[config.mk]
export PLATFORM = asap7
export DESIGN_NAME = lse_mult_pipe
export DESIGN_NICKNAME = d
export VERILOG_FILES = /design/src/rtl/lse_mult_pipe.sv
export SDC_FILE = /design/constraint.sdc
export NUM_CORES = 1
export LEC_CHECK = 0
export BUFFER_PORTS_ARGS = -buffer_cell BUFx3_ASAP7_75t_R
export CAP_MARGIN = 10
export CORE_ASPECT_RATIO = 1.2
export CORE_MARGIN = 1
export CORE_UTILIZATION = 51
export CORNER = BC
export DETAILED_ROUTE_END_ITERATION = 12
export PLACE_DENSITY = 0.74
export SLEW_MARGIN = 20
export SYNTH_ARGS = -nofsm -noshare
export SYNTH_HDL_FRONTEND = slang
export SYNTH_SLANG_ARGS = --single-unit
[constraint.sdc]
# times in ps, capacitances in fF
create_clock -name i_clk -period 675 [get_ports i_clk]
set_input_delay 101.25 -clock i_clk [delete_from_list [all_inputs] [get_ports i_clk]]
set_output_delay 101.25 -clock i_clk [all_outputs]
set_load 5 [all_outputs]
[src/rtl/lse_mult_pipe.sv]
// lse_mult_pipe
//   Pipelined multi-lane log-space multiplier. A log-space product is the
//   two's-complement sum of the operand logs, with NEG_INF = 1<<(WIDTH-1)
//   standing for log(0). Each lane adds its operands, flags signed positive
//   (ovf) or negative (udf) overflow, and either wraps or saturates
//   depending on the per-transfer mode. Results leave the block PIPE_STAGES
//   cycles after they are accepted, and two saturating counters tally the
//   flag events that are delivered downstream.
//
// Ports
//   i_clk, i_rst        clock (rising edge), asynchronous active-high reset
//   i_valid, o_ready    input handshake
//   i_operand_a/_b      LANES packed operands, lane k in [k*WIDTH +: WIDTH]
//   i_pe_mode           00 wrap, anything else saturate; travels with data
//   o_valid, i_ready    output handshake
//   o_result            LANES packed per-lane results
//   o_ovf, o_udf        per-lane overflow / underflow flags
//   i_clr_stats         synchronous clear of both counters (wins over events)
//   o_ovf_cnt/o_udf_cnt saturating counts of delivered flag events
//
// Handshake: a transfer happens on a rising edge where valid and ready are
// both high. The whole pipeline advances together whenever the output slot
// is empty or being drained (o_ready = ~o_valid | i_ready), so bubbles are
// not collapsed and o_result/o_ovf/o_udf stay frozen while o_valid is held
// against a low i_ready.

module lse_mult_pipe #(
    parameter int WIDTH       = 24,
    parameter int LANES       = 2,
    parameter int PIPE_STAGES = 2,
    parameter int CNT_WIDTH   = 16
) (
    input  logic                   i_clk,
    input  logic                   i_rst,
    input  logic                   i_valid,
    output logic                   o_ready,
    input  logic [LANES*WIDTH-1:0] i_operand_a,
    input  logic [LANES*WIDTH-1:0] i_operand_b,
    input  logic [1:0]             i_pe_mode,
    output logic                   o_valid,
    input  logic                   i_ready,
    output logic [LANES*WIDTH-1:0] o_result,
    output logic [LANES-1:0]       o_ovf,
    output logic [LANES-1:0]       o_udf,
    input  logic                   i_clr_stats,
    output logic [CNT_WIDTH-1:0]   o_ovf_cnt,
    output logic [CNT_WIDTH-1:0]   o_udf_cnt
);

    localparam logic [WIDTH-1:0]     NI      = {1'b1, {(WIDTH-1){1'b0}}};
    localparam logic [WIDTH-1:0]     MAX     = ~NI;
    localparam int                   PW      = $clog2(LANES + 1);
    localparam int                   SW      = CNT_WIDTH + PW;
    localparam logic [CNT_WIDTH-1:0] CNT_MAX = '1;

    // ------------------------------------------------------------------
    // Stage-0 arithmetic
    // ------------------------------------------------------------------
    logic                   w_sat;
    logic [LANES*WIDTH-1:0] w_res_all;
    logic [LANES-1:0]       w_ovf_all;
    logic [LANES-1:0]       w_udf_all;

    assign w_sat = i_pe_mode[1] | i_pe_mode[0];

    generate
        for (genvar k = 0; k < LANES; k++) begin : g_lane
            logic [WIDTH-1:0] w_a;
            logic [WIDTH-1:0] w_b;
            logic [WIDTH:0]   w_sum;
            logic             w_ninf;
            logic             w_pos;
            logic             w_neg;
            logic [WIDTH-1:0] w_res;

            assign w_a    = i_operand_a[k*WIDTH +: WIDTH];
            assign w_b    = i_operand_b[k*WIDTH +: WIDTH];
            assign w_sum  = {w_a[WIDTH-1], w_a} + {w_b[WIDTH-1], w_b};
            assign w_ninf = (w_a == NI) | (w_b == NI);
            // Top two sum bits disagree exactly when the sum left the
            // WIDTH-bit signed range; a sum of exactly NI keeps them equal.
            assign w_pos  = ~w_ninf & ~w_sum[WIDTH] &  w_sum[WIDTH-1];
            assign w_neg  = ~w_ninf &  w_sum[WIDTH] & ~w_sum[WIDTH-1];

            always_comb begin
                w_res = w_sum[WIDTH-1:0];
                if (w_ninf) begin
                    w_res = NI;
                end else if (w_sat && w_pos) begin
                    w_res = MAX;
                end else if (w_sat && w_neg) begin
                    w_res = NI;
                end
            end

            assign w_res_all[k*WIDTH +: WIDTH] = w_res;
            assign w_ovf_all[k]                = w_pos;
            assign w_udf_all[k]                = w_neg;
        end
    endgenerate

    // ------------------------------------------------------------------
    // Pipeline registers
    // ------------------------------------------------------------------
    logic                                      w_en;
    logic [PIPE_STAGES-1:0]                    r_vld;
    logic [PIPE_STAGES-1:0][LANES*WIDTH-1:0]   r_res;
    logic [PIPE_STAGES-1:0][LANES-1:0]         r_ovf;
    logic [PIPE_STAGES-1:0][LANES-1:0]         r_udf;

    assign w_en    = ~r_vld[PIPE_STAGES-1] | i_ready;
    assign o_ready = w_en;

    always_ff @(posedge i_clk or posedge i_rst) begin
        if (i_rst) begin
            r_vld <= '0;
            r_res <= '0;
            r_ovf <= '0;
            r_udf <= '0;
        end else if (w_en) begin
            r_vld[0] <= i_valid;
            if (i_valid) begin
                r_res[0] <= w_res_all;
                r_ovf[0] <= w_ovf_all;
                r_udf[0] <= w_udf_all;
            end
            for (int s = 1; s < PIPE_STAGES; s++) begin
                r_vld[s] <= r_vld[s-1];
                // Payload only moves with a valid token; bubbles leave it.
                if (r_vld[s-1]) begin
                    r_res[s] <= r_res[s-1];
                    r_ovf[s] <= r_ovf[s-1];
                    r_udf[s] <= r_udf[s-1];
                end
            end
        end
    end

    assign o_valid  = r_vld[PIPE_STAGES-1];
    assign o_result = r_res[PIPE_STAGES-1];
    assign o_ovf    = r_ovf[PIPE_STAGES-1];
    assign o_udf    = r_udf[PIPE_STAGES-1];

    // ------------------------------------------------------------------
    // Saturating event counters
    // ------------------------------------------------------------------
    function automatic logic [PW-1:0] popcnt(input logic [LANES-1:0] v);
        logic [PW-1:0] c;
        c = '0;
        for (int i = 0; i < LANES; i++) begin
            c = c + PW'(v[i]);
        end
        return c;
    endfunction

    logic [CNT_WIDTH-1:0] r_ovf_cnt;
    logic [CNT_WIDTH-1:0] r_udf_cnt;
    logic [SW-1:0]        w_ovf_sum;
    logic [SW-1:0]        w_udf_sum;
    logic                 w_out_xfer;

    assign w_out_xfer = r_vld[PIPE_STAGES-1] & i_ready;
    // Extra PW headroom bits expose any carry past the counter width.
    assign w_ovf_sum  = {{PW{1'b0}}, r_ovf_cnt} + SW'(popcnt(o_ovf));
    assign w_udf_sum  = {{PW{1'b0}}, r_udf_cnt} + SW'(popcnt(o_udf));

    always_ff @(posedge i_clk or posedge i_rst) begin
        if (i_rst) begin
            r_ovf_cnt <= '0;
            r_udf_cnt <= '0;
        end else if (i_clr_stats) begin
            r_ovf_cnt <= '0;
            r_udf_cnt <= '0;
        end else if (w_out_xfer) begin
            r_ovf_cnt <= (|w_ovf_sum[SW-1:CNT_WIDTH]) ? CNT_MAX : w_ovf_sum[CNT_WIDTH-1:0];
            r_udf_cnt <= (|w_udf_sum[SW-1:CNT_WIDTH]) ? CNT_MAX : w_udf_sum[CNT_WIDTH-1:0];
        end
    end

    assign o_ovf_cnt = r_ovf_cnt;
    assign o_udf_cnt = r_udf_cnt;

endmodule

==> metrics.cfg, run 1 <==
[pwr]
finalPower_mw=1.30
power_leakage_nw=95.1
p_per_area_mw_per_mm2=7750
ir_drop_mv=2.82

[cts]
clockBufferDepth=2
postCtsSetupBuffers=0
cts.sinks=138
hold_buffers=0
h-tree-depth=4
postCtsResizedCells=0
numCtsBuffers=17
path_clk_slew_ps=11
clock_latency_ps=62
cts-root-buf=BUFx4
cts_tree=built

[synth]
synthCells=1032
ys_warn_count=1
ys_ff_latch=138
ys_types=40
synth_area_um2=141
synth_area_leaders=DFFASRHQNx1 (37%), OA21x2 (7.2%), XOR2x2 (6.1%)
synth_top_area_share=0.370
syn_avg_cell_area_um2=0.137
yosys.area.top_type=DFFASRHQNx1
ys_seq_area_frac=0.370

[die]
num_rows=67
core_um2=274
die_w_um=17.2
io_pins=189
initial_core_util=0.517
die_h_um=20.2
fp.dieArea_um2=348

[finish]
final_common_cell=BUFx3
final_cell_mix=BUFx3 (190), DFFASRHQNx1 (138), TIEHIx1 (138), INVx1 (136), OA21x2 (99)
fin_util=0.613
syn_to_final_growth_pct=18.7
nNetsFinal=1403
nFillCells=1460
multi_input_area_um2=76.6
diodes=0
drive_above_1_share=0.448
regArea_um2=52.3

[grt]
grt_overflow=0
grt_pass1_wl_um=4420
grt_max_degree=84
grt_pass1_vias=9033
grtUsageTotal=0.0956

[setup_path]
startpoint_type=primary input
critical_path_class=in2reg
endpoint_kind=flip-flop
worstPathRequired_ps=718
max_stage_delay_ps=58
arrival_ps=482
crit_chain=BUFx3, XOR2x2, AND4x1, AOI221x1, OA211x2, NOR2x1, AO21x1, MAJx2, MAJx2, FAx1, OR3x1, NOR2x1, AO21x1, AO211x2
slowest_stage=OR3x1
cp_max_fo=17

[detailed_routing]
num_vias=9900
wire_per_inst_um=1.91
drtIter0Drc=270
drt_pass1_iterations=4
viasPerCell=6.87
finalWirelength_um=2750
post-route-drc-count=0
ant_nets=0

[sta]
period_needed_ps=438
setup_viol=0
fmax_ghz=2.28
final_max_slew_viol_count=0
slew_headroom=0.498
finalCritPeriodShare=0.649
finalHoldViolCount=0
worst_pin_slew_ps=161
fin_tns_setup_ps=0
grt_setup_unrepaired=false
skew_ps=3.84

[flow_run]
maxCapViolCount=0

[placed_design]
hpwlAfterDp_um=2220
io_buffers=188
gp_congestion=0.538

[run_status]
status=complete, no violations

[min_path]
min_path_type=reg2reg

-- stage by stage --
step	instance area, um^2	worst slack [ps]	hold slack (ps)	std cells
final	168	237	40.3	1441
after CTS	167	239	40.1	1438
after global placement	161	188	39.9	1406
after floorplan	147	228	38.2	1169
after global routing	168	226	40.8	1441
after detailed placement	161	180	39.9	1406
-- kinds of logic (layout without fill, tap and decap cells) --
group | count (synthesis) | in the layout | synth area share
adder cells (fa/ha/maj) | 47 | 47 | 0.0467
flip-flops | 138 | 138 | 0.370
buffers and inverters | 224 | 362 | 0.0878
AO/OA/AOI/OAI | 259 | 259 | 0.217
AND/OR/NAND/NOR | 279 | 279 | 0.183
XOR/XNOR | 84 | 84 | 0.0954
other | 1 | 138 | 0.000310
-- power by group --
group / leakage [nW] / switching (mW) / internal (mW)
clock network: 4.84 / 0.123 / 0.196
logic: 74.5 / 0.290 / 0.271
registers: 15.8 / 0.0426 / 0.377
total: 95.1 / 0.456 / 0.844
-- worst max-delay path: cells and delay by family --
kind	cells	cell delay, ps
AO/OA/AOI/OAI	5	115
AND/OR/NAND/NOR	4	128
adder cells (fa/ha/maj)	3	91
buffers and inverters	1	13
XOR/XNOR	1	30
-- Yosys cell counts --
cell type and number:
OR2x2 18, NAND2x2 1, DFFASRHQNx1 138, OR4x1 22, OAI21x1 16, AO21x1 39
INVx1 137, XNOR2x2 30, OR2x6 1, NAND2x1 44, AO211x2 3, AOI21x1 4
AOI211x1 9, OA33x2 1, OA211x2 25, XOR2x2 54, NAND3x1 2, OAI22x1 27
AO31x2 1, AND3x1 19, AND2x4 1, NOR2x1 18, AND3x2 2, AOI221x1 1
BUFx2 86, BUFx6f 1, OA21x2 99, OR5x1 13, OR4x2 1, OA31x2 2
OA22x2 3, AO22x1 1, AND4x1 9, MAJx2 41, OR3x1 51, AO221x1 28
TIEHIx1 1, NOR3x1 2, FAx1 6, AND2x2 75
-- layout make-up --
type                    count  area share
repair buffers            193       0.105
inverters                 137      0.0359
clock inverters             9     0.00417
well taps                 134      0.0233
flip-flops and latches    138       0.312
tie cells                 138      0.0360
multi-input cells         669       0.457
clock buffers              23      0.0274
-- final timing paths --
path                            cells after the start  slack [ps]                  endpoint                  start
worst max-delay path                               14         237     r_res[44]$_DFFE_PP0P_        i_operand_b[29]
worst min-delay path                                1          40     r_res[11]$_DFFE_PP0P_  r_res[11]$_DFFE_PP0P_
worst max register to register                      8         259     r_res[44]$_DFFE_PP0P_   r_vld[1]$_DFFE_PP0P_
worst min register to register                      1          40     r_res[11]$_DFFE_PP0P_  r_res[11]$_DFFE_PP0P_
max in group asynchronous                           3         516     r_res[47]$_DFFE_PP0P_                  i_rst
min in group asynchronous                           2          48  o_udf_cnt[4]$_DFFE_PP0P_                  i_rst
-- registers in the layout, indices dropped and copies added (netlist names) --
signal / flops
r_res: 48
o_ovf_cnt: 16
o_ovf: 2
o_udf: 2
r_ovf: 2
o_udf_cnt: 16
r_udf: 2
r_vld: 2
o_result: 48
-- metal layers --
metal / track usage / wire (um) / vias up / part of all wire
M1: - / - / 3868 / -
M4: 0.0287 / 252 / 96 / 0.092
M2: 0.240 / 1130 / 5407 / 0.41
M7: 0 / 0 / - / 0
M5: 0.0245 / 87 / 0 / 0.032
M3: 0.178 / 1270 / 529 / 0.46
M6: 0 / 0 / 0 / 0
(Power assumes the default switching activity.)
==> run 2: changes to the inputs <==
--- a/config.mk
+++ b/config.mk
@@ -12,7 +12,7 @@
 export CORE_UTILIZATION = 51
 export CORNER = BC
 export DETAILED_ROUTE_END_ITERATION = 12
-export PLACE_DENSITY = 0.74
+export PLACE_DENSITY = 0.77
 export SLEW_MARGIN = 20
 export SYNTH_ARGS = -nofsm -noshare
 export SYNTH_HDL_FRONTEND = slang
==> constraint.sdc (replaced) <==
# times in ps, capacitances in fF
create_clock -name i_clk -period 390 [get_ports i_clk]
set_input_delay 58.5 -clock i_clk [delete_from_list [all_inputs] [get_ports i_clk]]
set_output_delay 58.5 -clock i_clk [all_outputs]
set_load 5 [all_outputs]
==> run 2 against run 1 <==
Critical path depth is 1 higher. Sequential cell count stayed put. Core utilization is 0.78 points higher. First-iteration DRC count is 25% lower. Largest cell class unchanged. Highest routed layer unchanged.
==> metrics.cfg, run 2 (same netlist as run 1, synthesis figures left out) <==
[cts]
postCtsSetupBuffers=0  ; unchanged
cts-root-buf=BUFx4
postCtsResizedCells=0  ; unchanged
cts.sinks=138  ; unchanged
path_clk_slew_ps=10  ; about the same
h-tree-depth=4  ; unchanged
cts_tree=built
clock_latency_ps=63  ; about the same
hold_buffers=0  ; unchanged
clockBufferDepth=2  ; unchanged
numCtsBuffers=17  ; unchanged

[detailed_routing]
wire_per_inst_um=1.88  ; -1.6%
num_vias=10117  ; +2.2%
finalWirelength_um=2750  ; +0.18%
ant_nets=0  ; unchanged
wl_m2_um=1070  ; -5.6%
drt_pass1_iterations=4  ; unchanged
post-route-drc-count=0  ; unchanged
drtIter0Drc=203  ; -25%
top_layer_used=M5
dr_wl_m4_um=281  ; +12%
wl_m3_um=1300  ; +2.2%
viasPerCell=6.90  ; +0.38%

[die]
initial_core_util=0.517  ; unchanged
die_h_um=20.2  ; unchanged
io_pins=189  ; unchanged
num_rows=67  ; unchanged
die_w_um=17.2  ; unchanged
core_um2=274  ; unchanged
fp.dieArea_um2=348  ; unchanged

[sta]
worst_slack_ps=42.8  ; -194 ps
finalCritPeriodShare=0.890
final_max_slew_viol_count=0  ; unchanged
period_needed_ps=347
setup_viol=0  ; unchanged
slew_headroom=0.356  ; -0.141
finalHoldViolCount=0  ; unchanged
fin_hold_ws_ps=14.3  ; -26.0 ps
fmax_ghz=2.88
grt_setup_unrepaired=false
worst_pin_slew_ps=206  ; +45.3 ps
skew_ps=4.83  ; +0.991 ps

[setup_path]
startpoint_type=primary input
critical_path_class=in2reg
cp_max_fo=6  ; -11
arrival_ps=391  ; -91 ps
endpoint_kind=flip-flop
worstPathRequired_ps=433  ; -285 ps
rr_worst_depth=9  ; +1

[placed_design]
gp_congestion=0.560  ; +4.2%
pre_cts_ws_ps=-13.3  ; -193 ps
io_buffers=188  ; unchanged
hpwlAfterDp_um=2270  ; +2.1%
placed_area_um2=164  ; +1.7%

[finish]
syn_to_final_growth_pct=20.2
finalInstanceArea_um2=170  ; +1.3%
nNetsFinal=1429  ; +1.9%
diodes=0  ; unchanged
final_cell_mix=BUFx3 (216), DFFASRHQNx1 (138), TIEHIx1 (138), INVx1 (136), OA21x2 (99)
final_common_cell=BUFx3
nFillCells=1448  ; -0.82%
drive_above_1_share=0.458  ; +0.0108
fin_util=0.621  ; +0.00778

[min_path]
min_delay_path_depth=2  ; +1
min_path_type=in2reg

[pwr]
p_per_area_mw_per_mm2=13500  ; +74%
ir_drop_mv=4.51  ; +60%
power_leakage_nw=96.8  ; +1.8%

[flow_run]
maxCapViolCount=0  ; unchanged

[grt]
grtUsageTotal=0.0964  ; +0.000779
grt_pass1_wl_um=4470  ; +1.0%
grt_pass1_vias=9286  ; +2.8%
grt_overflow=0  ; unchanged
grt_max_degree=79  ; -6.0%

[run_status]
status=complete, no violations

## run 2: cell types whose count changed in the layout (fill, tap and decap cells not counted), sizes merged
| cell | change |
|---|---|
| INV | -6 |
| BUF | +32 |
## run 2: worst paths after layout
path                                               start                         to  slack, ps
min in group asynchronous                          i_rst   o_udf_cnt[6]$_DFFE_PP0P_         27
worst max register to register  o_udf_cnt[0]$_DFFE_PP0P_   o_udf_cnt[4]$_DFFE_PP0P_         73
worst min-delay path                         i_clr_stats  o_ovf_cnt[15]$_DFFE_PP0P_         14
max in group asynchronous                          i_rst      r_res[22]$_DFFE_PP0P_        265
worst max-delay path                     i_operand_a[29]      r_res[44]$_DFFE_PP0P_         43
worst min register to register     r_res[36]$_DFFE_PP0P_      r_res[36]$_DFFE_PP0P_         40
## run 2: per-layer routing
metal  vias to the layer above  global-route usage
M3                         557               0.184
M6                           0                   0
M2                        5542               0.235
M1                        3919                   -
M7                           -                   0
M5                           0              0.0281
M4                          99              0.0276
## run 2: cell type report
class,instances,area (um^2),share of cell area
clock buffers,29,5.45,0.0321
clock inverters,3,0.219,0.00129
inverters,137,6.02,0.0355
multi-input cells,669,76.6,0.451
flip-flops and latches,138,52.3,0.308
well taps,134,3.91,0.0230
tie cells,138,6.04,0.0355
repair buffers,219,19.3,0.114
## run 2: metrics by stage
step,total power [mW],setup TNS [ps],std cells
after floorplan,1.55,-46.1,1169
after global placement,1.71,-34.0,1435
after detailed placement,1.72,-177,1435
after CTS,2.31,0,1467
after global routing,2.36,0,1467
final,2.29,0,1467
## run 2: where the power goes
| group | internal [mW] | total [mW] | leakage, nW | switching, mW |
|---|---|---|---|---|
| logic | 0.475 | 0.982 | 75.8 | 0.507 |
| registers | 0.653 | 0.724 | 15.8 | 0.0708 |
| clock network | 0.386 | 0.587 | 5.23 | 0.201 |
## run 2: critical path, stage by stage
cell and delay, ps:
BUFx3 13, XOR2x2 27, AND4x1 22, AOI221x1 17, OA211x2 31, NOR2x1 11, AO21x1 17, MAJx2 18
MAJx2 19, FAx1 55, AND4x1 27, OA21x2 20, OR3x1 24, AOI211x1 12, AO211x2 19
==> run 3: changes to the inputs <==
--- a/config.mk
+++ b/config.mk
@@ -7,9 +7,11 @@
 export LEC_CHECK = 0
 export BUFFER_PORTS_ARGS = -buffer_cell BUFx3_ASAP7_75t_R
 export CAP_MARGIN = 10
+export CELL_PAD_IN_SITES_DETAIL_PLACEMENT = 0
+export CELL_PAD_IN_SITES_GLOBAL_PLACEMENT = 1
 export CORE_ASPECT_RATIO = 1.2
 export CORE_MARGIN = 1
-export CORE_UTILIZATION = 51
+export CORE_UTILIZATION = 41
 export CORNER = BC
 export DETAILED_ROUTE_END_ITERATION = 12
 export PLACE_DENSITY = 0.77
==> run 3 against run 2 <==
Count of clock-buffer cells in the layout is 4 lower. Final cell count is 1.8% higher. Highest routed layer unchanged. Sequential cell count stayed put. Critical path type unchanged. Register-to-register slack hardly changed. First-iteration DRC count is 16% higher. Maximum frequency is 0.30% lower. Largest cell class unchanged. Sequential share of layout area is 0.23 points lower. Sequential power hardly changed.
==> metrics.cfg, run 3 (same netlist as run 1, synthesis figures left out) <==
[sta]
fin_hold_ws_ps=13.0  ; -1.28 ps
setup_viol=0  ; unchanged
skew_ps=3.64  ; -1.19 ps
period_needed_ps=348  ; +1.06 ps
finalHoldViolCount=0  ; unchanged
fmax_ghz=2.87  ; -0.30%
worst_slack_ps=41.7  ; -1.06 ps
worst_pin_slew_ps=195  ; -11.4 ps
slew_headroom=0.392  ; +0.0356
final_max_slew_viol_count=0  ; unchanged
grt_setup_unrepaired=false
finalCritPeriodShare=0.893  ; +0.00271

[detailed_routing]
dr_wl_m4_um=232  ; -17%
viasPerCell=6.70  ; -2.8%
num_vias=10012  ; -1.0%
wl_m3_um=1370  ; +5.2%
drt_pass1_iterations=4  ; unchanged
finalWirelength_um=2920  ; +6.3%
post-route-drc-count=0  ; unchanged
wire_per_inst_um=1.96  ; +4.4%
ant_nets=0  ; unchanged
drtIter0Drc=236  ; +16%
wl_m2_um=1250  ; +16%

[grt]
use_m4=0.0277  ; +0.000134
grt_pass1_vias=9306  ; +0.22%
grt_overflow=0  ; unchanged
m3_usage=0.161  ; -0.0228
m2_usage=0.205  ; -0.0296
grtUsageTotal=0.0845  ; -0.0119
gr-max-usage-layer=M2
grt_pass1_wl_um=4690  ; +4.9%
grt_max_degree=72  ; -8.9%

[die]
io_pins=189  ; unchanged
die_h_um=22.3  ; +10%
die_w_um=18.9  ; +10%
num_rows=75  ; +12%
core_um2=342  ; +25%
initial_core_util=0.413  ; -0.104
fp.dieArea_um2=423  ; +22%

[finish]
fin_util=0.500  ; -0.121
nFillCells=1894  ; +31%
diodes=0  ; unchanged
multi_input_area_um2=76.6  ; unchanged
final_cell_mix=BUFx3 (225), DFFASRHQNx1 (138), TIEHIx1 (138), INVx1 (136), OA21x2 (99)
final_common_cell=BUFx3
syn_to_final_growth_pct=21.1
regArea_um2=52.3  ; unchanged
finalInstanceArea_um2=171  ; +0.74%
drive_above_1_share=0.463  ; +0.00443
nNetsFinal=1440  ; +0.77%

[setup_path]
startpoint=i_operand_b[1]
endpoint_kind=flip-flop
slowest_stage=FAx1
startpoint_type=primary input
max_stage_delay_ps=53  ; -2 ps
critical_path_class=in2reg
crit_chain=BUFx3, OA211x2, AO211x2, AO221x1, OA21x2, OA211x2, AO221x1, OA21x2, FAx1, AND3x1, OA21x2, NOR2x1, AO221x1
arrival_ps=402  ; +11 ps
cp_max_fo=14  ; +8
worstPathRequired_ps=443  ; +10 ps
r2r-start=o_udf_cnt[0]$_DFFE_PP0P_

[cts]
path_clk_slew_ps=11  ; about the same
postCtsResizedCells=0  ; unchanged
cts-root-buf=BUFx4
postCtsSetupBuffers=0  ; unchanged
hold_buffers=0  ; unchanged
h-tree-depth=4  ; unchanged
clock_latency_ps=63  ; about the same
clockBufferDepth=2  ; unchanged
cts.sinks=138  ; unchanged
cts_tree=built
numCtsBuffers=17  ; unchanged

[placed_design]
io_buffers=188  ; unchanged
pre_cts_ws_ps=-18.6  ; -5.26 ps
placed_area_um2=166  ; +0.94%
gp_congestion=0.540  ; -3.7%
hpwlAfterDp_um=2420  ; +6.8%

[flow_run]
maxCapViolCount=0  ; unchanged

[pwr]
power_leakage_nw=97.4  ; +0.66%
ir_drop_mv=3.24  ; -28%
p_per_area_mw_per_mm2=13300  ; -1.1%

[min_path]
hp-start=i_clr_stats
min_path_type=in2reg

[run_status]
status=complete, no violations

## run 3: changes by cell type in the layout (fill, tap and decap cells not counted)
cell | previous run | this run
BUFx2 | 3 | 2
BUFx8 | 4 | 3
BUFx3 | 216 | 225
INVx3 | 4 | 3
BUFx12 | 5 | 3
INVx5 | 0 | 4
INVx4 | 0 | 1
BUFx6f | 3 | 5
## run 3: area by class of cell
type,count,share of cell area
tie cells,138,0.0353
clock buffers,25,0.0277
clock inverters,7,0.00375
inverters,137,0.0352
repair buffers,230,0.119
flip-flops and latches,138,0.306
multi-input cells,669,0.448
well taps,150,0.0256
## run 3: through the flow
| stage | instances | TNS [ps] | power [mW] |
|---|---|---|---|
| after CTS | 1494 | 0 | 2.30 |
| after detailed placement | 1462 | -504 | 1.73 |
| after global routing | 1494 | 0 | 2.36 |
| after floorplan | 1169 | -46.1 | 1.55 |
| final | 1494 | 0 | 2.28 |
| after global placement | 1462 | -328 | 1.73 |
## run 3: power breakdown
part | total, mW | leakage [nW] | internal, mW | switching (mW)
Sequential | 0.727 | 15.8 | 0.653 | 0.0742
Clock | 0.567 | 4.93 | 0.346 | 0.221
Combinational | 0.989 | 76.8 | 0.479 | 0.510
## run 3: routing by layer
metal | up-vias | part of all wire
M1 | 3942 | -
M2 | 5555 | 0.43
M3 | 429 | 0.47
M4 | 86 | 0.079
M5 | 0 | 0.026
M6 | 0 | 0
M7 | - | 0
## run 3: final timing paths
| kind | slack [ps] | cells past startpoint | endpoint |
|---|---|---|---|
| hold / removal | 13 | 2 | o_udf_cnt[15]$_DFFE_PP0P_ |
| setup reg to reg | 73 | 9 | o_udf_cnt[4]$_DFFE_PP0P_ |
| min in group asynchronous | 20 | 2 | o_result[25]$_DFFE_PP0P_ |
| setup / recovery | 42 | 13 | r_res[19]$_DFFE_PP0P_ |
| max in group asynchronous | 270 | 3 | o_ovf_cnt[14]$_DFFE_PP0P_ |
| hold reg to reg | 40 | 1 | r_res[28]$_DFFE_PP0P_ |
## run 3: worst max-delay path, delay by kind of cell
kind            cells  cell delay [ps]
fa+ha+maj           1               53
simple gates        2               59
buf+inv             1               12
compound gates      9              216
